`config.mk`:
```
export PLATFORM = asap7
export DESIGN_NAME = rv_run_controller
export DESIGN_NICKNAME = d
export VERILOG_FILES = /design/src/rtl/rv_run_controller.sv
export SDC_FILE = /design/constraint.sdc
export NUM_CORES = 1
export LEC_CHECK = 0
export ABC_AREA = 1
export BUFFER_PORTS_ARGS = -buffer_cell BUFx2_ASAP7_75t_R
export CORE_UTILIZATION = 53
export CORNER = WC
export DETAILED_ROUTE_END_ITERATION = 16
export PLACE_DENSITY = 0.79
export SLEW_MARGIN = 20
export SYNTH_ARGS = -nofsm -noshare
export SYNTH_HDL_FRONTEND = slang
export SYNTH_SLANG_ARGS = --single-unit
```
`constraint.sdc`:
```
# times in ps, capacitances in fF
create_clock -name clk_i -period 557 [get_ports clk_i]
set_input_delay 0 -clock clk_i [delete_from_list [all_inputs] [get_ports clk_i]]
set_output_delay 0 -clock clk_i [all_outputs]
set_load 2 [all_outputs]
```
`src/rtl/rv_run_controller.sv`:
```
// Run/reset controller for the single-cycle RISC-V core: stretches reset release,
// gates core progress with a registered clock enable (free-run or single-step),
// counts enabled cycles and halts on timeout, PC self-loop or halt address.
// Latency: every output is registered; inputs sampled at edge N act from cycle N+1.
// Backpressure: none; step requests are edge-detected, a held request yields one step.
//
// Ports:
//   clk_i          system clock, rising edge
//   rst_ni         asynchronous active-low reset
//   run_en_i       1 = free run, 0 = step mode
//   step_req_i     step request (rising edge grants one enabled cycle)
//   clr_req_i      synchronous restart request (highest synchronous priority)
//   pc_i           current core PC
//   core_rst_n_o   core reset, active-low
//   core_clk_en_o  core enable; the core advances only when 1
//   cycle_count_o  enabled cycles since last reset/restart (saturating)
//   halted_o       core stopped by a halt condition
//   halt_cause_o   00 none, 01 timeout, 10 PC self-loop, 11 halt address
module rv_run_controller #(
  parameter int                XLEN        = 32,
  parameter int                CNT_W       = 32,
  parameter int                RST_CYCLES  = 4,
  parameter int                MAX_CYCLES  = 20,
  parameter int                LOOP_CYCLES = 3,
  parameter logic [XLEN-1:0]   HALT_ADDR   = 32'hFFFF_FFFC
) (
  input  logic             clk_i,
  input  logic             rst_ni,
  input  logic             run_en_i,
  input  logic             step_req_i,
  input  logic             clr_req_i,
  input  logic [XLEN-1:0]  pc_i,
  output logic             core_rst_n_o,
  output logic             core_clk_en_o,
  output logic [CNT_W-1:0] cycle_count_o,
  output logic             halted_o,
  output logic [1:0]       halt_cause_o
);

  // The hold counter only needs to reach RST_CYCLES-1; the loop counter LOOP_CYCLES-1.
  localparam int HW = (RST_CYCLES > 1) ? $clog2(RST_CYCLES) : 1;
  localparam int LW = (LOOP_CYCLES > 1) ? $clog2(LOOP_CYCLES) : 1;

  localparam logic [HW-1:0] HOLD_LAST = HW'(RST_CYCLES - 1);
  localparam logic [LW:0]   LOOP_L    = (LW + 1)'(LOOP_CYCLES);
  localparam logic [CNT_W:0] MAX_L    = (CNT_W + 1)'(MAX_CYCLES);

  localparam logic [1:0] CAUSE_NONE = 2'b00;
  localparam logic [1:0] CAUSE_TO   = 2'b01;
  localparam logic [1:0] CAUSE_LOOP = 2'b10;
  localparam logic [1:0] CAUSE_ADDR = 2'b11;

  typedef enum logic [1:0] {
    S_HOLD,
    S_RUN,
    S_STEP,
    S_HALTED
  } state_e;

  state_e           state_q, state_d;
  logic             core_rst_n_q, core_rst_n_d;
  logic             clk_en_q, clk_en_d;
  logic [CNT_W-1:0] cnt_q, cnt_d;
  logic             halted_q, halted_d;
  logic [1:0]       cause_q, cause_d;
  logic [HW-1:0]    hold_cnt_q, hold_cnt_d;
  logic [LW-1:0]    loop_cnt_q, loop_cnt_d;
  logic [XLEN-1:0]  prev_pc_q, prev_pc_d;
  logic             prev_vld_q, prev_vld_d;
  logic             step_prev_q, step_prev_d;

  logic [CNT_W:0]   cnt_nxt;
  logic [LW:0]      loop_nxt;
  logic             pc_same;
  logic             hit_addr;
  logic             hit_loop;
  logic             hit_to;
  logic             step_edge;

  // One extra bit catches the wrap so the counter can saturate.
  assign cnt_nxt   = {1'b0, cnt_q} + {{CNT_W{1'b0}}, 1'b1};
  assign loop_nxt  = {1'b0, loop_cnt_q} + {{LW{1'b0}}, 1'b1};
  assign pc_same   = prev_vld_q && (pc_i == prev_pc_q);
  assign hit_addr  = (pc_i == HALT_ADDR);
  // loop_cnt_q holds the repeats already seen; this cycle's repeat completes the run.
  assign hit_loop  = (LOOP_CYCLES != 0) && pc_same && (loop_nxt == LOOP_L);
  assign hit_to    = (MAX_CYCLES != 0) && (cnt_nxt == MAX_L);
  assign step_edge = step_req_i && !step_prev_q;

  always_comb begin
    state_d      = state_q;
    core_rst_n_d = core_rst_n_q;
    clk_en_d     = clk_en_q;
    cnt_d        = cnt_q;
    halted_d     = halted_q;
    cause_d      = cause_q;
    hold_cnt_d   = hold_cnt_q;
    loop_cnt_d   = loop_cnt_q;
    prev_pc_d    = prev_pc_q;
    prev_vld_d   = prev_vld_q;
    step_prev_d  = step_req_i;

    if (clr_req_i) begin
      state_d      = S_HOLD;
      core_rst_n_d = 1'b0;
      clk_en_d     = 1'b0;
      cnt_d        = '0;
      halted_d     = 1'b0;
      cause_d      = CAUSE_NONE;
      hold_cnt_d   = '0;
      loop_cnt_d   = '0;
      prev_vld_d   = 1'b0;
    end else begin
      case (state_q)
        S_HOLD: begin
          if (hold_cnt_q == HOLD_LAST) begin
            state_d      = run_en_i ? S_RUN : S_STEP;
            core_rst_n_d = 1'b1;
            clk_en_d     = run_en_i;
            hold_cnt_d   = '0;
          end else begin
            hold_cnt_d = hold_cnt_q + HW'(1);
          end
        end
        S_RUN, S_STEP: begin
          // Bookkeeping for the cycle that just executed on the core.
          if (clk_en_q) begin
            cnt_d      = cnt_nxt[CNT_W] ? cnt_q : cnt_nxt[CNT_W-1:0];
            prev_pc_d  = pc_i;
            prev_vld_d = 1'b1;
            loop_cnt_d = pc_same ? loop_nxt[LW-1:0] : '0;
          end
          if (clk_en_q && (hit_addr || hit_loop || hit_to)) begin
            state_d  = S_HALTED;
            clk_en_d = 1'b0;
            halted_d = 1'b1;
            cause_d  = hit_addr ? CAUSE_ADDR : (hit_loop ? CAUSE_LOOP : CAUSE_TO);
          end else if (run_en_i) begin
            state_d  = S_RUN;
            clk_en_d = 1'b1;
          end else begin
            state_d  = S_STEP;
            clk_en_d = step_edge;
          end
        end
        S_HALTED: begin
          clk_en_d = 1'b0;
        end
        default: begin
          state_d = S_HOLD;
        end
      endcase
    end
  end

  always_ff @(posedge clk_i or negedge rst_ni) begin
    if (!rst_ni) begin
      state_q      <= S_HOLD;
      core_rst_n_q <= 1'b0;
      clk_en_q     <= 1'b0;
      cnt_q        <= '0;
      halted_q     <= 1'b0;
      cause_q      <= CAUSE_NONE;
      hold_cnt_q   <= '0;
      loop_cnt_q   <= '0;
      prev_pc_q    <= '0;
      prev_vld_q   <= 1'b0;
      step_prev_q  <= 1'b0;
    end else begin
      state_q      <= state_d;
      core_rst_n_q <= core_rst_n_d;
      clk_en_q     <= clk_en_d;
      cnt_q        <= cnt_d;
      halted_q     <= halted_d;
      cause_q      <= cause_d;
      hold_cnt_q   <= hold_cnt_d;
      loop_cnt_q   <= loop_cnt_d;
      prev_pc_q    <= prev_pc_d;
      prev_vld_q   <= prev_vld_d;
      step_prev_q  <= step_prev_d;
    end
  end

  assign core_rst_n_o  = core_rst_n_q;
  assign core_clk_en_o = clk_en_q;
  assign cycle_count_o = cnt_q;
  assign halted_o      = halted_q;
  assign halt_cause_o  = cause_q;

endmodule

```
# Word-level counts from Yosys, hierarchy flattened
# Index checks and enable logic that the tools add are counted.
# op_classes
addsub	3
eq_ne	10
mux	35
bitwise	1
reduce_logical	21
# ops
op	n
2-to-1 mux 32 bit	4
adder 32 x 1 -> 33 bit (second input constant)	1
equality test 33 x 5 -> 1 bit (second input constant)	1
equality test 32 bit	1
equality test 32 bit (second input constant)	1
2-to-1 mux 2 bit	16
2-to-1 mux 1 bit	13
nonzero test 2 bit	5
AND reduction 2 bit	4
equality test 2 bit (second input constant)	3
AND reduction 3 bit	2
logical AND 1 bit	4
one-hot mux 2 bit (2 select lines)	1
adder 2 x 1 -> 3 bit (second input constant)	1
equality test 3 x 2 -> 1 bit (second input constant)	1
!= test 3 bit (second input constant)	1
one-hot mux 1 bit (3 select lines)	1
nonzero test 3 bit	1
adder 2 x 1 -> 2 bit (second input constant)	1
equality test 2 x 1 -> 1 bit (second input constant)	1
zero test 2 bit	1
logical OR 1 bit	2
!= test 2 bit (second input constant)	1
OR reduction 2 bit	1
2 further kinds	2
# word_totals
register_bits	77
wordCells	81

# Longest topological paths before layout
# Gate-level depths: netlist (run 1).
# logic_depth
depth_word	9
ltp_mapped	14
mapped_depth_nobuf	14

# Worst setup path before layout (run 1)
# No wires, ideal clock.
# synth_timing
path_kind	register to register
start	register cnt_q[2] (netlist: cycle_count_o[2])
end	register cause_q[0] (netlist: halt_cause_o[0])
t_arrival_ps	522.1
required_time_ps	518.5
setup_slack_ps	-3.5
path_stages_with_launch	14
period_less_slack_ps	560.5
path_cell_list	DFFASRHQNx1 NOR2x1 NAND2x2 NOR2x2 AND2x2 NAND2x1 NOR2x1 OAI21x1 NOR2x1 NAND3x1 OAI21x1 NAND2x2 NAND2x1 OAI21x1
# synth_via
elab_chain_len	6
# synth_rtl
element	line_no	text
start, declared	63	logic [CNT_W-1:0] cnt_q, cnt_d;
start signal, assigned	173	cnt_q <= cnt_d;
adder 32 x 1 -> 33 bit	81	assign cnt_nxt = {1'b0, cnt_q} + {{CNT_W{1'b0}}, 1'b1};
equality test 33 x 5 -> 1 bit	87	assign hit_to = (MAX_CYCLES != 0) && (cnt_nxt == MAX_L);
logical OR 1 bit	133	if (clk_en_q && (hit_addr || hit_loop || hit_to)) begin
logical AND 1 bit	133	
nonzero test 2 bit (no line)	-	
AND reduction 2 bit (no line)	-	
end signal, assigned	175	cause_q <= cause_d;
end, declared	65	logic [1:0] cause_q, cause_d;
# No other way between the ends.
# A chain may end at the register's enable or synchronous reset.

# Worst setup path in the final report (run 1)
# layout_timing
start	register cnt_q[1] (netlist: cycle_count_o[1])
end	register state_q[1]
# layout_via
elab_chain_len	7
# layout_rtl
element	line_no	text
adder 32 x 1 -> 33 bit	81	
equality test 33 x 5 -> 1 bit	87	
logical OR 1 bit	133	
logical AND 1 bit	133	
2-to-1 mux 2 bit	133	
one-hot mux 2 bit (2 select lines)	114	case (state_q)
2-to-1 mux 2 bit	103	if (clr_req_i) begin
end signal, assigned	170	state_q <= state_d;
end, declared	60	state_e state_q, state_d;
# No other way between the ends.

==> results of run 1 <==
## flip-flops by register name (all words and copies together), names as in the netlist, 2 cells and up
name           flops
prev_pc_q         32
state_q            2
hold_cnt_q         2
loop_cnt_q         2
cycle_count_o     32
halt_cause_o       2
## worst paths after layout
path / slack (ps) / from / depth (start not counted) / endpoint
max in group asynchronous: 466 / rst_ni / 7 / cycle_count_o[13]
worst min register to register: 87 / core_rst_n_o / 1 / core_rst_n_o
worst max-delay path: -4 / cycle_count_o[1] / 13 / state_q[1]
min in group asynchronous: 16 / rst_ni / 6 / prev_pc_q[23]
worst min-delay path: 5 / step_req_i / 5 / step_prev_q
worst max register to register: -4 / cycle_count_o[1] / 13 / state_q[1]
## where the power goes
part	internal, µW	switching [µW]
Sequential	120	17.5
Combinational	61.2	42.3
Clock	36.8	47.5
Total	218	107
## stage by stage
step | setup TNS (ps) | instances | setup WS [ps]
2_1_floorplan | -11.47 | 647 | -3.289
3_3_place_gp | -0.3162 | 816 | -0.1695
3_5_place_dp | -21.26 | 816 | -10.26
4_1_cts | -0.1394 | 948 | -0.1394
5_1_grt | -101.5 | 970 | -19.31
6_report | -4.253 | 970 | -4.162
## final cells by class
cell class | count | area (µm²) | area share (%)
tie cells | 77 | 3.368 | 3.400
clock buffers | 12 | 1.341 | 1.354
well taps | 86 | 2.508 | 2.532
inverters | 68 | 3.018 | 3.047
repair buffers | 247 | 18.28 | 18.46
flip-flops and latches | 77 | 29.19 | 29.47
clock inverters | 4 | 0.3791 | 0.3827
multi-input cells | 399 | 40.97 | 41.36
## what timing repair did
| action | in CTS | in global routing |
|---|---|---|
| hold buffers | 113 | 1 |
| endpoints found under the hold margin | 98 | 6 |
| setup buffers | 3 | 21 |
| pin swaps | 4 | 13 |
| endpoints found under the setup margin | 4 | 27 |
| gates cloned | 0 | 0 |
## cell usage in the layout, fill, tap and decap left out, types with 10 or more instances in the layout
cell	instances
NAND2x1	77
XOR2x2	21
OAI21x1	17
BUFx2	239
AND4x1	18
INVx1	66
AOI21x1	10
AO22x1	15
OR2x2	16
TIEHIx1	77
AO21x1	39
AND2x2	11
DFFASRHQNx1	77
NOR2x1	108
AO32x1	13
## logic make-up (layout without fill, tap and decap cells)
group                     Yosys count  after routing
AOI/OAI and AO/OA                 111            111
xor gates and xnor gates           23             23
buffers and inverters              94            331
DFF                                77             77
other                               1             77
and+or+nand+nor                   265            265
## critical path, stage by stage (launching register included)
cell         delay [ps]
DFFASRHQNx1         106
NOR2x2               29
NAND2x2              46
NOR2x2               40
NAND2x1              49
XOR2x2               55
NOR2x1               19
NAND2x1              17
NOR2x1               22
NAND3x1              19
OAI21x1              43
NAND2x2              29
AND2x2               37
OAI21x1              16
## layer usage
layer,track usage (%),vias up,part of all wire (%)
M1,-,2385,-
M2,27.07,3416,34
M3,23.25,532,49
M4,3.016,73,13
M5,4.003,2,3.8
M6,0,0,0
M7,0,-,0
==> impl_metrics.ini, run 1 <==
[run_status]
status = finished, violations left
violations = setup timing

[cts]
clock_latency_ps = 96
cts_made_buffers = 9
clock_sinks = 77
clkSlewWorstSetupHoldPaths_ps = 40
cts-root-buf = BUFx4
htreeDepth = 3
cts_tree = built
clockBufferDepth = 2

[yosys]
async_reset_ff_share_pct = 100.0
synth-simple-area-share_pct = 32.91
syn_area_um2 = 74.83
syn_avg_cell_area_um2 = 0.1310
netlist_top_cells_count = NOR2x1 (109), NAND2x1 (80), DFFASRHQNx1 (77), INVx1 (67), AO21x1 (39)
synth_top_area_cell = DFFASRHQNx1
yosysTopAreaCellShare_pct = 39.01
synth_xor_area_share_pct = 4.930
netlist_top_cells_area = DFFASRHQNx1 (39%), NOR2x1 (13%), NAND2x1 (9.4%)
yosys_warnings = 1
seq_area_frac_synth_pct = 39.01
synth_comb_area_leader = simple AND/OR/NAND/NOR gates
dominantRegCellSynth = DFFASRHQNx1
synth_compound_area_share_pct = 16.52
synth_cell_type_count = 32
synth-seq-cells = 77
synth.most_common_cell = NOR2x1
synthAdderAreaFrac_pct = 0
synthCells = 571

[flow_run]
maxCapViolations = 0

[pwr]
p_per_area_nw_per_um2 = 3296
p_leak_uw = 1.093
total_power_uw = 326.5
ir_worst_vdd_mv = 1.597

[finish]
drive_gt1_share_pct = 38.01
final_cell_area_um2 = 99.06
fin_util_pct = 72.15
nFillCells = 676
antennaDiodeCount = 0
area_delta_synth_final_pct = 32.38
finalNetCount = 916

[setup_path]
cp.required_ps = 622
crit_fanout = 6
crit_path_start_kind = flop
end_kind = flop
crit_type = flop to flop
arrival_ps = 626

[floorplanning]
num_rows = 43
core_area_um2 = 137.3
start_util_pct = 54.50
ios = 74
die_x_um = 13.88
die-area_um2 = 192.7
chipHeight_um = 13.88

[sta]
worst_slack_ps = -4.162
hold_viol = 0
post-route-period-util_pct = 100.7
worstMarginPinSlew_ps = 184.8
clock.fmax_ghz = 1.782
skew_ps = 7.715
setup_viol = 3
period_needed_ps = 561.2
holdWs_ps = 4.818
drv_slew = 0
slew_headroom_pct = 42.26
rsz0062_at_grt = yes

[placed_design]
placed_area_um2 = 86.81
portBuffers = 73
hpwl_um = 1240
place.gp.congestion = 0.5957

[drt]
drt-m2-wl_um = 623
drtIter0Drc = 190
drt-total-wl_um = 1819
drtAntennaViolNets = 0
drc = 0
firstDrtPassIters = 4
dr_total_vias = 6408
post_drt_wl_per_cell_um = 1.875
wl_m3_um = 891
vias_per_cell = 6.606
m4RoutedLength_um = 234

[global_routing]
grt_max_degree = 69
grt_pass1_wl_um = 2910
grt_usage_pct = 11.68
grt_overflow_total = 0
grt_pass1_vias = 6016

[hold_path]
hold_path_class = input pin to flop
Note: power is estimated with default switching activity, not from simulation.
==> run 2, diff against run 1 <==
--- a/config.mk
+++ b/config.mk
@@ -11,6 +11,7 @@
 export CORNER = WC
 export DETAILED_ROUTE_END_ITERATION = 16
 export PLACE_DENSITY = 0.79
+export REMOVE_ABC_BUFFERS = 1
 export SLEW_MARGIN = 20
 export SYNTH_ARGS = -nofsm -noshare
 export SYNTH_HDL_FRONTEND = slang
==> impl_metrics.ini, run 2 (synthesis gave the netlist of run 1 again) <==
[finish]
final_cell_area_um2 = 98.07
drive_gt1_share_pct = 36.70
area_delta_synth_final_pct = 31.06
layout_common_cells = BUFx2 (226), NOR2x1 (108), NAND2x1 (80)
antennaDiodeCount = 0
fin_cells = 958
finalNetCount = 904
fin_util_pct = 71.42
layout_commonest_cell = BUFx2
nFillCells = 692

[cts]
clkSlewWorstSetupHoldPaths_ps = 38
cts_made_buffers = 9
clock_sinks = 77
clockBufferDepth = 2
clock_latency_ps = 95
htreeDepth = 3
cts_tree = built
cts-root-buf = BUFx4

[pwr]
pwr-share-clk_pct = 26.0
p_switching_uw = 105.5
pwr-share-comb_pct = 31.7
ir_worst_vdd_mv = 1.425
power_frac_seq_pct = 42.4
p_per_area_nw_per_um2 = 3311
power.internal_uw = 218.1
swShare_pct = 32.50
p_leak_uw = 1.070

[sta]
slew_headroom_pct = 43.06
rsz0062_at_grt = yes
period_needed_ps = 562.1
hold_viol = 0
drv_slew = 0
fin_tns_setup_ps = -15.56
clock.fmax_ghz = 1.779
worst_slack_ps = -5.122
post-route-period-util_pct = 100.9
worstMarginPinSlew_ps = 182.2
setup_viol = 4
skew_ps = 6.080

[run_status]
violations = setup timing
status = finished, violations left

[global_routing]
busiest_layer = M2
m2_usage_pct = 24.26
grt_pass1_wl_um = 2714
grt_pass1_vias = 5865
grt_usage_pct = 10.89
grt_use_m3_pct = 22.87
grt_max_degree = 69
grt_overflow_total = 0
grt_use_m4_pct = 2.236

[setup_path]
end_kind = flop
cp.required_ps = 622
crit_path_start_kind = flop
crit_type = flop to flop
crit_fanout = 6
arrival_ps = 627

[drt]
post_drt_wl_per_cell_um = 1.742
drc = 0
drtAntennaViolNets = 0
drtIter0Drc = 155
dr_total_vias = 6050
vias_per_cell = 6.315
firstDrtPassIters = 4
drt-total-wl_um = 1669

[placed_design]
place_inst = 816
place.gp.congestion = 0.5729
pre_cts_ws_ps = 1.162
portBuffers = 73
placed_area_um2 = 86.85
hpwl_um = 1205

[floorplanning]
die_x_um = 13.88
start_util_pct = 54.50
die-area_um2 = 192.7
core_area_um2 = 137.3
chipHeight_um = 13.88
num_rows = 43
ios = 74

[hold_path]
hold_path_class = input pin to flop

[flow_run]
maxCapViolations = 0
run 2: cell count changes in the layout (fill, tap and decap cells not counted), sizes merged:
cell	previous run	this run
BUF	259	247
run 2: final timing paths:
check                                       from                end  slack (ps)  cells after the start
worst max-delay path            cycle_count_o[1]    halt_cause_o[1]          -5                     13
worst min-delay path                     pc_i[5]       prev_pc_q[5]          15                      5
worst max register to register  cycle_count_o[1]    halt_cause_o[1]          -5                     13
worst min register to register   halt_cause_o[0]    halt_cause_o[0]          82                      1
max in group asynchronous                 rst_ni  cycle_count_o[22]         480                      6
min in group asynchronous                 rst_ni      prev_pc_q[14]          22                      6
run 2: final cells by class:
cell class | count | area, µm² | share of cell area (%)
clock buffer | 12 | 1.341 | 1.368
clock inverter | 4 | 0.3791 | 0.3866
inverter | 68 | 3.003 | 3.063
multi-input combinational | 399 | 40.79 | 41.60
sequential | 77 | 29.19 | 29.77
tap | 86 | 2.508 | 2.557
tie | 77 | 3.368 | 3.434
timing repair buffer | 235 | 17.48 | 17.83
run 2: critical path, cell delays in order (launching register included):
cell and delay, ps:
DFFASRHQNx1 104, NOR2x2 31, NAND2x2 47, NOR2x2 40, AND2x2 47, NAND2x1 33
NOR2x1 41, OAI21x1 28, NOR2x1 22, NAND3x1 27, OAI21x1 35, NAND2x2 32
NAND2x1 24, OAI21x1 21
run 2: per-layer routing:
metal	routed length (µm)	part of all wire, %	up-vias
M4	161	9.6	55
M6	0	0	0
M3	857	51	378
M1	-	-	2361
M2	593	36	3256
M5	57	3.4	0
M7	0	0	-
run 2: timing repair:
item                       in CTS  in global routing
pin swaps                       5                 12
setup buffers                   4                  8
cloned                          0                  0
setup endpoints to repair       3                  7
hold endpoints to repair       89                  5
hold buffers                  112                  2
run 2: power groups by stage:
stage / clock network (µW) / registers (µW) / logic [µW]
after CTS: 85.1 / 137 / 101
after detailed placement: 0 / 140 / 77.0
after floorplan: 0 / 138 / 62.2
final: 84.4 / 138 / 103
after global routing: 89.5 / 138 / 107
after global placement: 0 / 139 / 75.9
run 2: stage by stage:
| step | total power (µW) | hold slack (ps) |
|---|---|---|
| floorplan | 200.3 | -28.25 |
| global placement | 215.3 | 8.665 |
| detailed placement | 217.1 | 8.930 |
| CTS | 323.1 | 2.710 |
| global route | 335.0 | 7.844 |
| finish | 324.7 | 15.03 |
==> run 3, diff against run 2 <==
--- a/config.mk
+++ b/config.mk
@@ -5,14 +5,15 @@
 export SDC_FILE = /design/constraint.sdc
 export NUM_CORES = 1
 export LEC_CHECK = 0
-export ABC_AREA = 1
+export ABC_AREA = 0
 export BUFFER_PORTS_ARGS = -buffer_cell BUFx2_ASAP7_75t_R
-export CORE_UTILIZATION = 53
+export CELL_PAD_IN_SITES_DETAIL_PLACEMENT = 0
+export CELL_PAD_IN_SITES_GLOBAL_PLACEMENT = 1
+export CORE_UTILIZATION = 42
 export CORNER = WC
 export DETAILED_ROUTE_END_ITERATION = 16
 export PLACE_DENSITY = 0.79
 export REMOVE_ABC_BUFFERS = 1
-export SLEW_MARGIN = 20
 export SYNTH_ARGS = -nofsm -noshare
 export SYNTH_HDL_FRONTEND = slang
 export SYNTH_SLANG_ARGS = --single-unit
==> impl_metrics.ini, run 3 <==
[setup_path]
crit_path_start_kind = flop
crit_fanout = 3
crit_type = flop to flop
cp.required_ps = 645
end_kind = flop
max_stage_delay_ps = 99
cp_slowest_cell = DFFASRHQNx1
path_cells = OR4x1, BUFx3, OR2x2, OR4x2, XNOR2x1, OR4x1, OR5x1, OA21x2, OA211x2, OA211x2
arrival_ps = 731

[drt]
vias_per_cell = 6.570
m4RoutedLength_um = 190
wl_m3_um = 883
drt-m2-wl_um = 669
dr_total_vias = 6202
drt-total-wl_um = 1820
drtIter0Drc = 174
drc = 0
drtAntennaViolNets = 0
post_drt_wl_per_cell_um = 1.928
firstDrtPassIters = 4
top_layer = M5

[floorplanning]
start_util_pct = 42.77
ios = 74
num_rows = 47
core_area_um2 = 162.4
die_x_um = 14.86
die-area_um2 = 220.8
chipHeight_um = 14.86

[cts]
clock_latency_ps = 96
clkSlewWorstSetupHoldPaths_ps = 36
cts-root-buf = BUFx4
clock_sinks = 77
cts_tree = built
clockBufferDepth = 2
htreeDepth = 3
cts_made_buffers = 9

[finish]
layout_commonest_cell = BUFx2
layout_common_cells = BUFx2 (267), DFFASRHQNx1 (77), TIEHIx1 (77)
drive_gt1_share_pct = 47.41
area_delta_synth_final_pct = 42.09
finalNetCount = 883
antennaDiodeCount = 0

[sta]
slew_headroom_pct = 57.31
worstMarginPinSlew_ps = 136.6
clock.fmax_ghz = 1.557
worst_slack_ps = -85.24
period_needed_ps = 642.2
fin_tns_setup_ps = -1604
hold_viol = 0
skew_ps = 7.034
setup_viol = 39
rsz0062_at_grt = yes
post-route-period-util_pct = 115.3
drv_slew = 0

[yosys]
async_reset_ff_share_pct = 100.0
yosys_warnings = 1
netlist_top_cells_count = DFFASRHQNx1 (77), AO21x1 (57), NOR2x1 (50), INVx1 (48), XNOR2x2 (34)
seq_area_frac_synth_pct = 42.02
synth-seq-cells = 77
syn_area_um2 = 69.46
netlist_top_cells_area = DFFASRHQNx1 (42%), XNOR2x2 (7.9%), AO21x1 (7.2%)
dominantRegCellSynth = DFFASRHQNx1
yosysTopAreaCellShare_pct = 42.02
syn_avg_cell_area_um2 = 0.1415
synthCells = 491
synth_cell_type_count = 32
synth_top_area_cell = DFFASRHQNx1
synth.most_common_cell = DFFASRHQNx1

[pwr]
pwr-share-clk_pct = 21.7
power_frac_seq_pct = 40.6
power.internal_uw = 280.9
pwr-share-comb_pct = 37.7
p_switching_uw = 123.1
swShare_pct = 30.39
p_leak_uw = 1.195
p_per_area_nw_per_um2 = 4106
total_power_uw = 405.3
ir_worst_vdd_mv = 1.855

[global_routing]
grt_max_degree = 49
grt_pass1_vias = 5852
grt_pass1_wl_um = 2877
grt_usage_pct = 10.08
grt_overflow_total = 0

[run_status]
violations = setup timing
status = finished, violations left

[hold_path]
hold_path_class = input pin to flop

[placed_design]
place.gp.congestion = 0.5882
hpwl_um = 1255
portBuffers = 73

[flow_run]
maxCapViolations = 0
## run 3: cell types whose count changed after synthesis, sizes merged, moves of 7 or more
cell and change:
AO21 +18, OR4 +21, NOR2 -62, OAI21 -9
INV -20, OAI22 +9, NAND2 -70, OR5 +7
OA21 +8, XNOR2 +34, AND4 -7, XOR2 -21
OR3 +17, AO22 -10
## run 3: final timing paths
path / from / endpoint / slack, ps / cells after the start
setup / recovery: cycle_count_o[8] / core_clk_en_o / -85 / 10
hold / removal: clr_req_i / prev_vld_q / 0.8 / 4
setup reg to reg: cycle_count_o[8] / core_clk_en_o / -85 / 10
hold reg to reg: halted_o / halted_o / 84 / 1
max in group asynchronous: rst_ni / prev_pc_q[31] / 500 / 5
min in group asynchronous: rst_ni / core_rst_n_o / 3 / 5
## run 3: what timing repair did
| item | CTS | global route |
|---|---|---|
| setup buffers | 15 | 5 |
| pin swaps | 43 | 26 |
| cloned | 3 | 1 |
| endpoints found under the setup margin | 40 | 40 |
| endpoints found under the hold margin | 88 | 0 |
| hold buffers | 109 | 0 |
## run 3: stage by stage
step	hold WS [ps]	cell area, µm²	util, %	std cells	setup slack, ps
floorplan	-28.25	70.20	-	535	-133.8
global placement	8.632	85.69	52.76	797	-83.96
detailed placement	9.138	85.69	52.76	797	-88.15
CTS	1.942	98.11	60.41	939	-80.55
global route	1.014	98.69	60.77	944	-95.75
finish	0.7854	98.69	60.77	944	-85.24
## run 3: per-layer routing
metal / vias to the layer above / track usage [%]
M2: 3340 / 23.34
M7: - / 0
M3: 451 / 20.10
M1: 2340 / -
M4: 71 / 2.450
M5: 0 / 3.339
M6: 0 / 0
## run 3: critical path: cells and delay by family (launching register included)
family                    cells  cell delay, ps
DFF                           1              99
xor gates and xnor gates      1              38
and+or+nand+nor               5             321
AOI/OAI and AO/OA             3             141
buffers and inverters         1              36
## run 3: cell type report
type,instances,area (µm²)
repair buffers,299,23.21
clock inverters,2,0.1604
tie cells,77,3.368
multi-input cells,334,36.32
flip-flops and latches,77,29.19
well taps,94,2.741
fillers,849,63.71
clock buffers,13,1.604
inverters,48,2.100
## run 3: kinds of logic after synthesis
logic type / after synthesis / synth area share (%)
xor+xnor: 36 / 8.354
other cells: 1 / 0.06297
flops: 77 / 42.02
buf+inv: 80 / 6.738
simple gates: 174 / 24.10
compound gates: 123 / 18.72
## run 3: power groups by stage
stage,registers [µW],clock network [µW],logic [µW]
finish,165,87.9,153
global route,166,93.0,159
CTS,164,88.7,150
detailed placement,167,0,112
global placement,166,0,111
floorplan,167,0,82.5
